[src/rtl/neuron_fst_sched_if.sv]
// Event-in / token-out handshake bundle for the FST sequencer.
// Both directions use valid/ready: a transfer happens on a rising clk edge where valid & ready are both high.
interface neuron_fst_sched_if;
  logic       ev_valid;
  logic [1:0] ev_kind;
  logic       ev_ready;
  logic       out_valid;
  logic [7:0] out_data;
  logic       out_ready;

  modport master (
    output ev_valid, ev_kind, out_ready,
    input  ev_ready, out_valid, out_data
  );

  modport slave (
    input  ev_valid, ev_kind, out_ready,
    output ev_ready, out_valid, out_data
  );
endinterface

[src/rtl/neuron_fst_sched.sv]
// First-spike-time sequencer: tracks time since ARM, captures it on SPIKE,
// and queues 8-bit tokens in a small FIFO for the serialiser.
module neuron_fst_sched #(
  parameter int OUT_DEPTH = 2
) (
  input  logic               clk,
  input  logic               rst,
  input  logic               clear,
  input  logic               stream_act,
  neuron_fst_sched_if.slave  bus,
  output logic               post_spike_pulse,
  output logic [1:0]         fsm_state,
  output logic [7:0]         fst_t,
  output logic [7:0]         fst_last_t
);

  localparam int              AW      = $clog2(OUT_DEPTH);
  localparam logic [AW:0]     L_DEPTH = (AW+1)'(OUT_DEPTH);
  localparam logic [2:0]      NEURON_TYPE_SPIKE = 3'd1;
  localparam logic [2:0]      NEURON_TYPE_ACT   = 3'd2;
  localparam logic [1:0]      EV_TICK  = 2'b00;
  localparam logic [1:0]      EV_SPIKE = 2'b01;
  localparam logic [1:0]      EV_ARM   = 2'b10;

  typedef enum logic [1:0] {
    S_IDLE  = 2'b00,
    S_ARMED = 2'b01,
    S_DONE  = 2'b10
  } state_t;

  state_t          r_state;
  logic [7:0]      r_fst_t;
  logic [7:0]      r_fst_last_t;
  logic            r_pulse;
  logic [7:0]      r_mem [OUT_DEPTH];
  logic [AW-1:0]   r_rd_ptr;
  logic [AW-1:0]   r_wr_ptr;
  logic [AW:0]     r_count;

  logic            w_ev_ready;
  logic            w_accept;
  logic            w_armed;
  logic            w_pop;
  logic            w_push;
  logic [7:0]      w_push_data;
  logic [7:0]      w_fst_inc;

  // Readiness looks only at the registered count, so a pop never frees a slot in the same cycle.
  assign w_ev_ready = !rst && !clear && (r_count < L_DEPTH);
  assign w_accept   = bus.ev_valid && w_ev_ready;
  assign w_armed    = (r_state == S_ARMED);
  assign w_pop      = (r_count != '0) && bus.out_ready && !clear;

  always_comb begin
    w_fst_inc   = (r_fst_t == 8'hFF) ? 8'hFF : r_fst_t + 8'd1;
    w_push      = 1'b0;
    w_push_data = 8'h00;
    if (w_accept) begin
      case (bus.ev_kind)
        EV_TICK: begin
          if (stream_act) begin
            w_push      = 1'b1;
            w_push_data = {1'b1, NEURON_TYPE_ACT,
                           w_armed ? w_fst_inc[3:0] : r_fst_last_t[3:0]};
          end
        end
        EV_SPIKE: begin
          if (w_armed) begin
            w_push      = 1'b1;
            w_push_data = {1'b1, NEURON_TYPE_SPIKE, r_fst_t[3:0]};
          end
        end
        default: ;
      endcase
    end
  end

  always_ff @(posedge clk or posedge rst) begin
    if (rst) begin
      r_state      <= S_IDLE;
      r_fst_t      <= 8'h00;
      r_fst_last_t <= 8'h00;
      r_pulse      <= 1'b0;
    end else if (clear) begin
      r_state      <= S_IDLE;
      r_fst_t      <= 8'h00;
      r_fst_last_t <= 8'h00;
      r_pulse      <= 1'b0;
    end else begin
      r_pulse <= 1'b0;
      if (w_accept) begin
        case (bus.ev_kind)
          EV_ARM: begin
            r_state <= S_ARMED;
            r_fst_t <= 8'h00;
          end
          EV_SPIKE: begin
            if (w_armed) begin
              r_state      <= S_DONE;
              r_fst_last_t <= r_fst_t;
              r_pulse      <= 1'b1;
            end
          end
          EV_TICK: begin
            if (w_armed) r_fst_t <= w_fst_inc;
          end
          default: ;
        endcase
      end
    end
  end

  always_ff @(posedge clk or posedge rst) begin
    if (rst) begin
      r_rd_ptr <= '0;
      r_wr_ptr <= '0;
      r_count  <= '0;
      for (int i = 0; i < OUT_DEPTH; i++) r_mem[i] <= 8'h00;
    end else if (clear) begin
      r_rd_ptr <= '0;
      r_wr_ptr <= '0;
      r_count  <= '0;
    end else begin
      if (w_push) begin
        r_mem[r_wr_ptr] <= w_push_data;
        r_wr_ptr        <= r_wr_ptr + 1'b1;
      end
      if (w_pop) r_rd_ptr <= r_rd_ptr + 1'b1;
      case ({w_push, w_pop})
        2'b10:   r_count <= r_count + 1'b1;
        2'b01:   r_count <= r_count - 1'b1;
        default: ;
      endcase
    end
  end

  assign bus.ev_ready     = w_ev_ready;
  assign bus.out_valid    = (r_count != '0);
  assign bus.out_data     = (r_count != '0) ? r_mem[r_rd_ptr] : 8'h00;
  assign post_spike_pulse = r_pulse;
  assign fsm_state        = r_state;
  assign fst_t            = r_fst_t;
  assign fst_last_t       = r_fst_last_t;

endmodule

[src/flat_wrapper.sv]
// flat-port wrapper written by rule: the top's interface ports become plain ports
module neuron_fst_sched_flat 
#(
  parameter int OUT_DEPTH = 2
)
  (clk, rst, clear, stream_act, post_spike_pulse, fsm_state, fst_t, fst_last_t, bus_ev_valid, bus_ev_kind, bus_out_ready, bus_ev_ready, bus_out_valid, bus_out_data);
  neuron_fst_sched_if bus_i ();
  input  logic clk;
  input  logic rst;
  input  logic clear;
  input  logic stream_act;
  output logic post_spike_pulse;
  output logic [1:0] fsm_state;
  output logic [7:0] fst_t;
  output logic [7:0] fst_last_t;
  input wire logic [$bits(bus_i.ev_valid)-1:0] bus_ev_valid;
  input wire logic [$bits(bus_i.ev_kind)-1:0] bus_ev_kind;
  input wire logic [$bits(bus_i.out_ready)-1:0] bus_out_ready;
  output wire logic [$bits(bus_i.ev_ready)-1:0] bus_ev_ready;
  output wire logic [$bits(bus_i.out_valid)-1:0] bus_out_valid;
  output wire logic [$bits(bus_i.out_data)-1:0] bus_out_data;
  assign bus_i.ev_valid = bus_ev_valid;
  assign bus_i.ev_kind = bus_ev_kind;
  assign bus_i.out_ready = bus_out_ready;
  assign bus_ev_ready = bus_i.ev_ready;
  assign bus_out_valid = bus_i.out_valid;
  assign bus_out_data = bus_i.out_data;
  neuron_fst_sched #(.OUT_DEPTH(OUT_DEPTH)) u_core (.clk(clk), .rst(rst), .clear(clear), .stream_act(stream_act), .bus(bus_i), .post_spike_pulse(post_spike_pulse), .fsm_state(fsm_state), .fst_t(fst_t), .fst_last_t(fst_last_t));
endmodule
[config.mk]
export PLATFORM = ihp-sg13g2
export DESIGN_NAME = neuron_fst_sched_flat
export DESIGN_NICKNAME = d
export VERILOG_FILES = /design/src/rtl/neuron_fst_sched_if.sv /design/src/rtl/neuron_fst_sched.sv /design/src/flat_wrapper.sv
export SDC_FILE = /design/constraint.sdc
export NUM_CORES = 1
export LEC_CHECK = 0
export BUFFER_PORTS_ARGS = -buffer_cell sg13g2_buf_2
export CAP_MARGIN = 15
export CORE_MARGIN = 20
export CORE_UTILIZATION = 26
export CTS_CLUSTER_DIAMETER = 30
export DETAILED_ROUTE_END_ITERATION = 10
export GPL_TIMING_DRIVEN = 1
export PLACE_DENSITY = 0.48
export SYNTH_ARGS = -nofsm -noshare
export SYNTH_HDL_FRONTEND = slang
export SYNTH_SLANG_ARGS = --single-unit
[constraint.sdc]
create_clock -name clk -period 1.1 [get_ports clk]
set_input_delay 0.22 -clock clk [delete_from_list [all_inputs] [get_ports clk]]
set_output_delay 0.22 -clock clk [all_outputs]
set_load 0.01 [all_outputs]
==> flow_metrics.py, run 1 <==
metrics = {
    "grt": {
        "overflow": 0,
        "grt_max_degree": 9,
        "grt.busiest_layer": "Metal2",
        "grt_pass1_wl_um": 12790,
        "grt_usage": 0.04504,
        "grt_pass1_vias": 2007,
        "metal2_usage": 0.1129,
        "grt_use_metal4": 0,
        "metal3_usage": 0.07201,
        "antenna_found_initial": 0,
    },
    "timing": {
        "relSlewSlack": 0.9220,
        "worst_pin_slew_ns": 0.1956,
        "drv_fanout": 0,
        "slew_viol_final": 0,
        "finalSetupViolations": 1,
        "grt_setup_unrepaired": "yes",
        "fin_ws_ns": -0.004108,
        "finalHoldViolations": 0,
        "timing.fmax_mhz": 905.7,
        "fin_skew_ns": 0.006754,
        "period_share": 1.004,
        "period_needed_ns": 1.104,
    },
    "synth": {
        "yosys_register_bits": 37,
        "ys_types": 30,
        "synth_top_cells_by_area": "dfrbpq_1, nand2_1, a21oi_1",
        "synth_top_area_cell": "dfrbpq_1",
        "ys_seq_area_frac": 0.4953,
        "syn_nets": 241,
        "synth_top_area_share": 0.4953,
        "synth.cell_area_mm2": 0.003660,
        "syn_inst": 233,
        "synth_warnings": 1,
        "syn_area_per_cell_um2": 15.71,
    },
    "run_status": {
        "violations": "setup timing",
        "status": "complete, but fails checks",
    },
    "layout": {
        "n_antenna_cell": 0,
        "fillers": 896,
        "area_growth_pct": 35.89,
        "final_common_cell": "buf_1",
        "final_nets": 369,
        "mostFrequentLayoutCells": "buf_1, buf_2, dfrbpq_1",
        "drive_gt1_frac": 0.2818,
        "design_area_mm2": 0.004973,
    },
    "critical_path": {
        "path_delay_family": "buffers and inverters",
        "critPathCapture": "bus_out_data[1]",
        "critPathLaunchType": "flip-flop",
        "slowest_stage": "dfrbpq_2",
        "critical_path_arrival_ns": 0.88,
        "rr_worst_depth": 7,
        "r2r-start": "u_core.r_count[1]$_DFFE_PP0P_",
        "cp_cell_sequence": "buf_1 > buf_8 > nor2_2 > buf_8 > a21oi_1 > buf_2",
        "crit_type": "flip-flop to output port",
        "crit_path_frequent_cell": "buf_8",
        "cp_slowest_stage_delay_ns": 0.19,
        "worst-path-buf-inv": 4,
        "crit_start": "u_core.r_count[1]$_DFFE_PP0P_",
        "r2r_end": "u_core.r_mem[10]$_DFFE_PP0P_",
        "crit_path_end_kind": "output port",
        "worst_ep_required_time_ns": 0.88,
        "worstPathMaxFanout": 8,
        "cp.depth": 6,
        "r2r_slack_ns": -0.004,
    },
    "die": {
        "taps": 0,
        "core-area_mm2": 0.01339,
        "rows": 30,
        "io-pin-count": 37,
        "dieWidth_um": 158.6,
        "fp.dieArea_mm2": 0.02517,
        "die_height_um": 158.6,
        "start_util": 0.2733,
    },
    "placement": {
        "gp_congestion": 0.5094,
        "place_area_mm2": 0.004487,
        "hpwl_um": 6233,
        "post-place-ws_ns": -0.1136,
        "port_buffers": 35,
    },
    "route": {
        "dr.pass1.iters": 6,
        "drc": 0,
        "routedWlPerCell_um": 22.17,
        "wl_um": 8025,
        "vias_per_cell": 5.453,
        "ant_nets": 0,
        "vias": 1974,
        "drtIter0Drc": 74,
    },
    "power": {
        "power_frac_comb": 0.060,
        "powerDensity_mw_per_mm2": 526.8,
        "p_sw_frac": 0.1545,
        "ir_drop_v": 0.006628,
        "p_sw_uw": 404.8,
        "total_power_mw": 2.620,
        "clkPwrFrac": 0.237,
        "p_seq_frac": 0.703,
        "leakage_nw": 543.9,
        "internal_power_mw": 2.215,
    },
    "clock_network": {
        "htree_num_levels": 3,
        "clk_latency_ns": 0.24,
        "cts_buffer_depth": 2,
        "postCtsHoldBufs": 0,
        "root_buffer": "buf_4",
        "cts_made_buffers": 9,
        "clk_pin_slew_worst_paths_ns": 0.04,
        "clock-sinks": 37,
        "cts_tree": "done",
    },
    "worst_hold_path": {
        "min_path_type": "input port to flip-flop",
    },
    "run": {
        "maxCapViolCount": 0,
    },
}
-- final cells by class --
cell class	instances	area [um^2]	share of cell area
repair buffers	127	1167	0.2346
inverters	14	76.20	0.01532
flip-flops and latches	37	1816	0.3652
clock inverters	3	16.33	0.003283
tie cells	1	7.258	0.001459
clock buffers	9	130.6	0.02627
multi-input cells	171	1760	0.3539
-- per-layer routing --
| metal | wire length [um] | part of all wire | up-vias |
|---|---|---|---|
| Metal1 | - | - | 1083 |
| Metal2 | 4421 | 0.55 | 866 |
| Metal3 | 3517 | 0.44 | 25 |
| Metal4 | 86 | 0.011 | 0 |
| Metal5 | 0 | 0 | - |
-- Yosys cell counts (all sizes together) --
| cell type | number |
|---|---|
| inv | 14 |
| and4 | 1 |
| dfrbpq | 37 |
| nor3 | 8 |
| nand2 | 38 |
| xor2 | 2 |
| or3 | 1 |
| a21o | 7 |
| a22oi | 3 |
| mux2 | 7 |
| nor2 | 12 |
| tielo | 1 |
| and2 | 5 |
| nand3 | 12 |
| a221oi | 2 |
| nor2b | 3 |
| xnor2 | 2 |
| nor4 | 3 |
| nand2b | 14 |
| o21ai | 21 |
| nand4 | 1 |
| and3 | 3 |
| a21oi | 26 |
| buf | 10 |
-- cells by family after synthesis --
kind of cell | share of synthesized area
AO/OA/AOI/OAI | 0.1576
XOR/XNOR | 0.01587
buffers and inverters | 0.05206
flip-flops | 0.4953
multiplexers | 0.03471
other | 0.001983
AND/OR/NAND/NOR | 0.2424
-- worst reg2reg max path, stage by stage, from the launching register on --
cell and delay [ns]:
dfrbpq_2 0.19, nor3_2 0.15, buf_1 0.11, buf_1 0.07
and3_1 0.14, nand2_2 0.11, buf_1 0.10, mux2_1 0.12
-- stage by stage --
step                      std cells  setup TNS (ns)    util  hold WS (ns)
after floorplan                 233         -0.2980       -        0.2624
final                           362       -0.004108  0.3714        0.2176
after detailed placement        331          -1.829  0.3351        0.2764
after global placement          331          -1.463  0.3351        0.2742
after CTS                       348        -0.01379  0.3505        0.2061
after global routing            362          -1.987  0.3714        0.2156
-- state kept, by name, indices dropped and copies added, names as in the netlist --
register / count
u_core.r_mem: 14
u_core.r_wr_ptr: 1
u_core.post_spike_pulse: 1
u_core.r_rd_ptr: 1
u_core.r_count: 2
u_core.fsm_state: 2
u_core.fst_last_t: 8
u_core.fst_t: 8
-- worst min-delay path by stage --
stage | startpoint | to | slack, ns | cells past startpoint
floorplan | u_core.r_mem[1]$_DFFE_PP0P_ | u_core.r_mem[1]$_DFFE_PP0P_ | 0.26 | 2
global placement | u_core.r_mem[7]$_DFFE_PP0P_ | u_core.r_mem[7]$_DFFE_PP0P_ | 0.27 | 1
detailed placement | u_core.r_mem[7]$_DFFE_PP0P_ | u_core.r_mem[7]$_DFFE_PP0P_ | 0.28 | 1
CTS | bus_out_ready | u_core.r_count[1]$_DFFE_PP0P_ | 0.21 | 3
global route | bus_out_ready | u_core.r_count[1]$_DFFE_PP0P_ | 0.22 | 3
finish | bus_out_ready | u_core.r_count[1]$_DFFE_PP0P_ | 0.22 | 3
-- power groups by stage --
| stage | clock [mW] | sequential, mW | combinational (mW) |
|---|---|---|---|
| 6_report | 0.622 | 1.84 | 0.157 |
| 5_1_grt | 0.694 | 1.84 | 0.175 |
| 4_1_cts | 0.645 | 1.84 | 0.149 |
| 3_5_place_dp | 0 | 1.86 | 0.145 |
| 3_3_place_gp | 0 | 1.86 | 0.144 |
| 2_1_floorplan | 0 | 1.86 | 0.0768 |
-- what timing repair did --
action / in CTS / in global routing
setup buffers: 6 / 15
endpoints found under the setup margin: 16 / 37
pin swaps: 4 / 19
gates resized for setup: 3 / 34
Power figures use the tool's default switching activity.
==> inputs of run 2 (changes only) <==
--- a/config.mk
+++ b/config.mk
@@ -8,11 +8,11 @@
 export BUFFER_PORTS_ARGS = -buffer_cell sg13g2_buf_2
 export CAP_MARGIN = 15
 export CORE_MARGIN = 20
-export CORE_UTILIZATION = 26
+export CORE_UTILIZATION = 51
 export CTS_CLUSTER_DIAMETER = 30
 export DETAILED_ROUTE_END_ITERATION = 10
 export GPL_TIMING_DRIVEN = 1
-export PLACE_DENSITY = 0.48
+export PLACE_DENSITY = 0.81
 export SYNTH_ARGS = -nofsm -noshare
 export SYNTH_HDL_FRONTEND = slang
 export SYNTH_SLANG_ARGS = --single-unit
==> run 2 against run 1 <==
Non-clock buffer count shrank 25. Fmax grew 2.9%. The run now ends clean. Sequential cell count is the same. Final area shrank 6.0%. Clock-buffer cell count is the same. Total power shrank 0.91%. Sequential power is essentially flat. Highest routed layer is now Metal5. First-iteration DRC count grew 35%. Clock power shrank 2%. Critical endpoint is now u_core.fst_t[4]$_DFFE_PP0P_.
==> flow_metrics.py, run 2 (synthesis gave the netlist of run 1 again) <==
metrics = {
    "route": {
        "vias": 1952,
        "vias_per_cell": 5.792,
        "wl_um": 7629,
        "wl_metal3_um": 3021,
        "ant_nets": 0,
        "drc": 0,
        "drtIter0Drc": 100,
        "dr.pass1.iters": 4,
        "routedWlPerCell_um": 22.64,
        "wl_metal2_um": 4189,
        "wl_metal4_um": 398,
    },
    "run_status": {
        "status": "finished clean",
    },
    "timing": {
        "finalSetupViolations": 0,
        "timing.fmax_mhz": 931.6,
        "grt_setup_unrepaired": "yes",
        "period_needed_ns": 1.073,
        "drv_fanout": 0,
        "worst_pin_slew_ns": 0.2003,
        "fin_skew_ns": 0.004632,
        "finalHoldViolations": 0,
        "slew_viol_final": 0,
        "period_share": 0.9759,
        "relSlewSlack": 0.9201,
        "fin_ws_ns": 0.02656,
    },
    "critical_path": {
        "critPathLaunchType": "flip-flop",
        "worstPathMaxFanout": 8,
        "r2r-start": "u_core.r_count[1]$_DFFE_PP0P_",
        "critical_path_arrival_ns": 1.17,
        "crit_path_end_kind": "flip-flop",
        "path_delay_family": "simple AND/OR/NAND/NOR gates",
        "crit_type": "flip-flop to flip-flop",
        "rr_worst_depth": 6,
        "slowest_stage": "dfrbpq_2",
        "cp_cell_sequence": "nor3_2 > nand2_2 > nor4_2 > buf_4 > nand3_1 > a22oi_1",
        "cp.depth": 6,
        "worst-path-buf-inv": 1,
        "r2r_end": "u_core.fst_t[4]$_DFFE_PP0P_",
        "r2r_slack_ns": 0.03,
        "cp_slowest_stage_delay_ns": 0.19,
        "worst_ep_required_time_ns": 1.20,
    },
    "die": {
        "rows": 21,
        "start_util": 0.5457,
        "core-area_mm2": 0.006706,
        "die_height_um": 124.7,
        "io-pin-count": 37,
        "dieWidth_um": 124.7,
        "fp.dieArea_mm2": 0.01555,
        "taps": 0,
    },
    "clock_network": {
        "root_buffer": "buf_4",
        "clock-sinks": 37,
        "cts_buffer_depth": 2,
        "clk_latency_ns": 0.23,
        "cts_tree": "done",
        "htree_num_levels": 3,
        "clk_pin_slew_worst_paths_ns": 0.04,
        "cts_made_buffers": 9,
    },
    "power": {
        "clkPwrFrac": 0.234,
        "leakage_nw": 153.5,
        "p_sw_uw": 389.4,
        "powerDensity_mw_per_mm2": 555.5,
        "internal_power_mw": 2.207,
        "p_seq_frac": 0.709,
        "p_sw_frac": 0.1500,
        "ir_drop_v": 0.004708,
        "power_frac_comb": 0.056,
        "total_power_mw": 2.596,
    },
    "placement": {
        "hpwl_um": 6053,
        "port_buffers": 35,
        "gp_congestion": 0.5048,
        "post-place-ws_ns": -0.1140,
    },
    "grt": {
        "grt_max_degree": 9,
        "overflow": 0,
        "antenna_found_initial": 0,
        "grt_pass1_wl_um": 11820,
        "grt_pass1_vias": 1907,
        "grt_usage": 0.06843,
    },
    "layout": {
        "register_area_mm2": 0.001816,
        "mostFrequentLayoutCells": "buf_1, buf_2, nand2_1",
        "largest_register": "u_core.r_mem",
        "area_growth_pct": 27.71,
        "fillers": 323,
        "drive_gt1_frac": 0.2315,
        "multi_input_area_mm2": 0.001689,
        "largest_reg_flops": 14,
        "final_common_cell": "buf_1",
        "post-route-util": 0.6970,
        "final_nets": 344,
        "n_antenna_cell": 0,
    },
    "run": {
        "maxCapViolCount": 0,
    },
    "worst_hold_path": {
        "hold_path_depth": 3,
        "min_path_type": "input port to flip-flop",
        "hold_path_end": "u_core.r_count[1]$_DFFE_PP0P_",
        "hp-start": "bus_out_ready",
    },
}
-- run 2: changes by cell type in the layout (fill, tap and decap cells not counted), moves of 2 or more --
cell | before | now
buf_4 | 12 | 14
buf_1 | 65 | 48
nand2_2 | 8 | 2
a21oi_1 | 19 | 25
buf_2 | 51 | 44
a21oi_2 | 7 | 1
nand2_1 | 30 | 36
buf_8 | 8 | 5
-- run 2: cell type report --
type                            instances  share of cell area
Clock buffer                            9             0.02795
Inverter                               14             0.01630
Tie cell                                1            0.001553
Clock inverter                          3            0.003494
Timing Repair Buffer                  102              0.2007
Multi-Input combinational cell        171              0.3614
Sequential cell                        37              0.3886
-- run 2: tightest hold or removal path: cells and delay by family --
family,cells,cell delay (ns)
buf+inv,1,0.06
compound gates,1,0.06
simple gates,1,0.07
-- run 2: per-layer routing --
layer / track usage / up-vias / part of all wire
Metal1: - / 1027 / -
Metal2: 0.1930 / 856 / 0.55
Metal3: 0.09356 / 67 / 0.40
Metal4: 0 / 2 / 0.052
Metal5: 0 / - / 0.0025
-- run 2: worst max path at each step --
stage / slack, ns / endpoint / startpoint
3_5_place_dp: -0.11 / u_core.r_mem[2]$_DFFE_PP0P_ / stream_act
3_3_place_gp: -0.06 / u_core.r_mem[2]$_DFFE_PP0P_ / bus_ev_valid
4_1_cts: 0.002 / u_core.r_mem[2]$_DFFE_PP0P_ / u_core.fsm_state[0]$_DFFE_PP0P_
5_1_grt: -0.1 / u_core.fst_t[4]$_DFFE_PP0P_ / u_core.r_count[1]$_DFFE_PP0P_
2_1_floorplan: -0.10 / u_core.fst_t[5]$_DFFE_PP0P_ / clear
6_report: 0.03 / u_core.fst_t[4]$_DFFE_PP0P_ / u_core.r_count[1]$_DFFE_PP0P_
-- run 2: per-stage QoR --
step / hold slack, ns / instance area, um^2 / setup TNS, ns / instances
6_report: 0.2274 / 4674 / 0 / 337
5_1_grt: 0.2272 / 4674 / -1.011 / 337
4_1_cts: 0.2255 / 4547 / 0 / 329
3_5_place_dp: 0.2764 / 4394 / -1.154 / 317
3_3_place_gp: 0.2745 / 4394 / -0.3258 / 317
2_1_floorplan: 0.2624 / 3665 / -0.2980 / 233
-- run 2: repair_timing --
| item | 4_1_cts | 5_1_grt |
|---|---|---|
| cloned | 0 | 0 |
| setup buffers | 1 | 8 |
| hold buffers | 0 | 0 |
| setup endpoints to repair | 9 | 34 |
| pin swaps | 1 | 11 |
| gates resized for setup | 4 | 10 |
-- run 2: power by group through the flow --
stage                     clock network, mW  logic, mW  registers, mW
after global placement                    0      0.136           1.86
after CTS                             0.620      0.139           1.84
final                                 0.609      0.146           1.84
after floorplan                           0     0.0768           1.86
after detailed placement                  0      0.140           1.86
after global routing                  0.683      0.161           1.84
==> inputs of run 3 (changes only) <==
--- a/config.mk
+++ b/config.mk
@@ -5,14 +5,16 @@
 export SDC_FILE = /design/constraint.sdc
 export NUM_CORES = 1
 export LEC_CHECK = 0
-export BUFFER_PORTS_ARGS = -buffer_cell sg13g2_buf_2
 export CAP_MARGIN = 15
 export CORE_MARGIN = 20
-export CORE_UTILIZATION = 51
+export CORE_UTILIZATION = 55
+export CTS_BUF_LIST = sg13g2_buf_4 sg13g2_buf_8
 export CTS_CLUSTER_DIAMETER = 30
 export DETAILED_ROUTE_END_ITERATION = 10
+export DONT_BUFFER_PORTS = 1
 export GPL_TIMING_DRIVEN = 1
-export PLACE_DENSITY = 0.81
+export PLACE_DENSITY = 0.79
+export RECOVER_POWER = 50
 export SYNTH_ARGS = -nofsm -noshare
 export SYNTH_HDL_FRONTEND = slang
 export SYNTH_SLANG_ARGS = --single-unit
==> run 3 against run 2 <==
Total power decreased by 1.1%. Worst setup slack lost 0.0018 ns. First-iteration DRC count rose by 34%. Sequential share of layout area is 2.9 points higher. Highest routed layer is now Metal4. Die area shrank 5.0%. Clock power increased by 1%. Core utilization up 1.2 points. Non-clock buffer count fell by 30. Via count down 3.5%.
==> flow_metrics.py, run 3 (synthesis gave the netlist of run 1 again) <==
metrics = {
    "timing": {
        "finalHoldViolations": 0,
        "fin_skew_ns": 0.009025,
        "fin_ws_ns": 0.02474,
        "relSlewSlack": 0.9205,
        "drv_fanout": 0,
        "worst_pin_slew_ns": 0.1994,
        "finalSetupTns_ns": 0,
        "slew_viol_final": 0,
        "grt_setup_unrepaired": "yes",
        "period_needed_ns": 1.075,
        "timing.fmax_mhz": 930.0,
        "finalSetupViolations": 0,
        "period_share": 0.9775,
    },
    "clock_network": {
        "clock-sinks": 37,
        "clk_pin_slew_worst_paths_ns": 0.05,
        "root_buffer": "buf_4",
        "cts_made_buffers": 9,
        "cts_tree": "done",
        "postCtsHoldBufs": 0,
        "htree_num_levels": 3,
        "cts_buffer_depth": 2,
        "clk_latency_ns": 0.23,
    },
    "layout": {
        "fin_cells": 307,
        "final_nets": 314,
        "mostFrequentLayoutCells": "buf_1, nand2_1, dfrbpq_1",
        "largest_reg_flops": 14,
        "area_growth_pct": 18.89,
        "drive_gt1_frac": 0.1531,
        "n_antenna_cell": 0,
        "post-route-util": 0.7095,
        "final_common_cell": "buf_1",
        "design_area_mm2": 0.004351,
        "largest_register": "u_core.r_mem",
        "fillers": 292,
    },
    "power": {
        "ir_drop_v": 0.01792,
        "powerDensity_mw_per_mm2": 589.9,
        "leakage_nw": 133.4,
    },
    "critical_path": {
        "r2r_slack_ns": 0.02,
        "crit_path_end_kind": "flip-flop",
        "worst_ep_required_time_ns": 1.18,
        "worstPathMaxFanout": 5,
        "critPathLaunchType": "flip-flop",
        "critical_path_arrival_ns": 1.15,
        "crit_type": "flip-flop to flip-flop",
    },
    "worst_hold_path": {
        "min_path_type": "input port to flip-flop",
    },
    "run": {
        "maxCapViolCount": 0,
    },
    "placement": {
        "port_buffers": 0,
        "post-place-ws_ns": -0.05241,
        "gp_congestion": 0.4941,
        "place_area_mm2": 0.003959,
        "hpwl_um": 5485,
        "dpl.cell_count": 275,
    },
    "route": {
        "routedWlPerCell_um": 23.31,
        "drtIter0Drc": 134,
        "vias_per_cell": 6.134,
        "vias": 1883,
        "wl_metal3_um": 2916,
        "wl_um": 7157,
        "dr.pass1.iters": 4,
        "wl_metal4_um": 141,
        "drc": 0,
        "ant_nets": 0,
        "wl_metal2_um": 4099,
    },
    "grt": {
        "grt_pass1_vias": 1778,
        "grt_usage": 0.06916,
        "grt_pass1_wl_um": 11100,
        "grt_max_degree": 15,
        "overflow": 0,
        "antenna_found_initial": 0,
    },
    "die": {
        "die_height_um": 121.6,
        "fp.dieArea_mm2": 0.01478,
        "core-area_mm2": 0.006133,
        "dieWidth_um": 121.6,
        "rows": 20,
        "io-pin-count": 37,
        "start_util": 0.5967,
        "taps": 0,
    },
    "run_status": {
        "status": "finished clean",
    },
}
[run 3: cell count changes in the layout (fill, tap and decap cells not counted), sizes merged]
cell and delta:
buf -30
[run 3: what timing repair did]
item | 4_1_cts | 5_1_grt
gates resized for setup | 3 | 26
pin swaps | 1 | 8
endpoints found under the setup margin | 12 | 36
setup buffers | 6 | 14
[run 3: worst max-delay path, stage by stage (launching register included)]
cell and delay (ns):
dfrbpq_1 0.22, nand2b_2 0.13, buf_1 0.08, a21oi_1 0.08, a21oi_1 0.19, a21oi_1 0.11
nor3_1 0.11
[run 3: per-layer routing]
metal,vias up,track usage,part of all wire
Metal5,-,0,0
Metal4,0,0,0.020
Metal3,47,0.1026,0.41
Metal2,871,0.1841,0.57
Metal1,965,-,-
[run 3: worst paths after layout]
kind | end | depth (start not counted) | start
worst max-delay path | u_core.fst_t[2]$_DFFE_PP0P_ | 6 | u_core.fsm_state[1]$_DFFE_PP0P_
worst min-delay path | u_core.r_count[1]$_DFFE_PP0P_ | 1 | clear
worst max register to register | u_core.fst_t[2]$_DFFE_PP0P_ | 6 | u_core.fsm_state[1]$_DFFE_PP0P_
worst min register to register | u_core.r_mem[15]$_DFFE_PP0P_ | 1 | u_core.r_mem[15]$_DFFE_PP0P_
max in group asynchronous | u_core.fst_last_t[4]$_DFFE_PP0P_ | 3 | rst
min in group asynchronous | u_core.r_count[0]$_DFFE_PP0P_ | 1 | rst
[run 3: where the power goes]
| part | switching (mW) | internal [mW] | total [mW] |
|---|---|---|---|
| clock | 0.310 | 0.308 | 0.617 |
| sequential | 0.00657 | 1.83 | 1.84 |
| combinational | 0.0650 | 0.0425 | 0.108 |
[run 3: per-stage QoR]
step | power (mW) | hold slack [ns]
after floorplan | 1.938 | 0.2624
after global placement | 1.961 | 0.2792
after detailed placement | 1.963 | 0.2757
after CTS | 2.572 | 0.04410
after global routing | 2.640 | 0.02566
final | 2.567 | 0.04465
[run 3: area by class of cell]
type	instances	area, um^2	area share
multi-input cells	171	1725	0.3966
clock buffers	9	130.6	0.03003
flip-flops and latches	37	1818	0.4178
tie cells	1	7.258	0.001668
inverters	14	76.20	0.01751
clock inverters	3	16.33	0.003753
repair buffers	72	577.0	0.1326
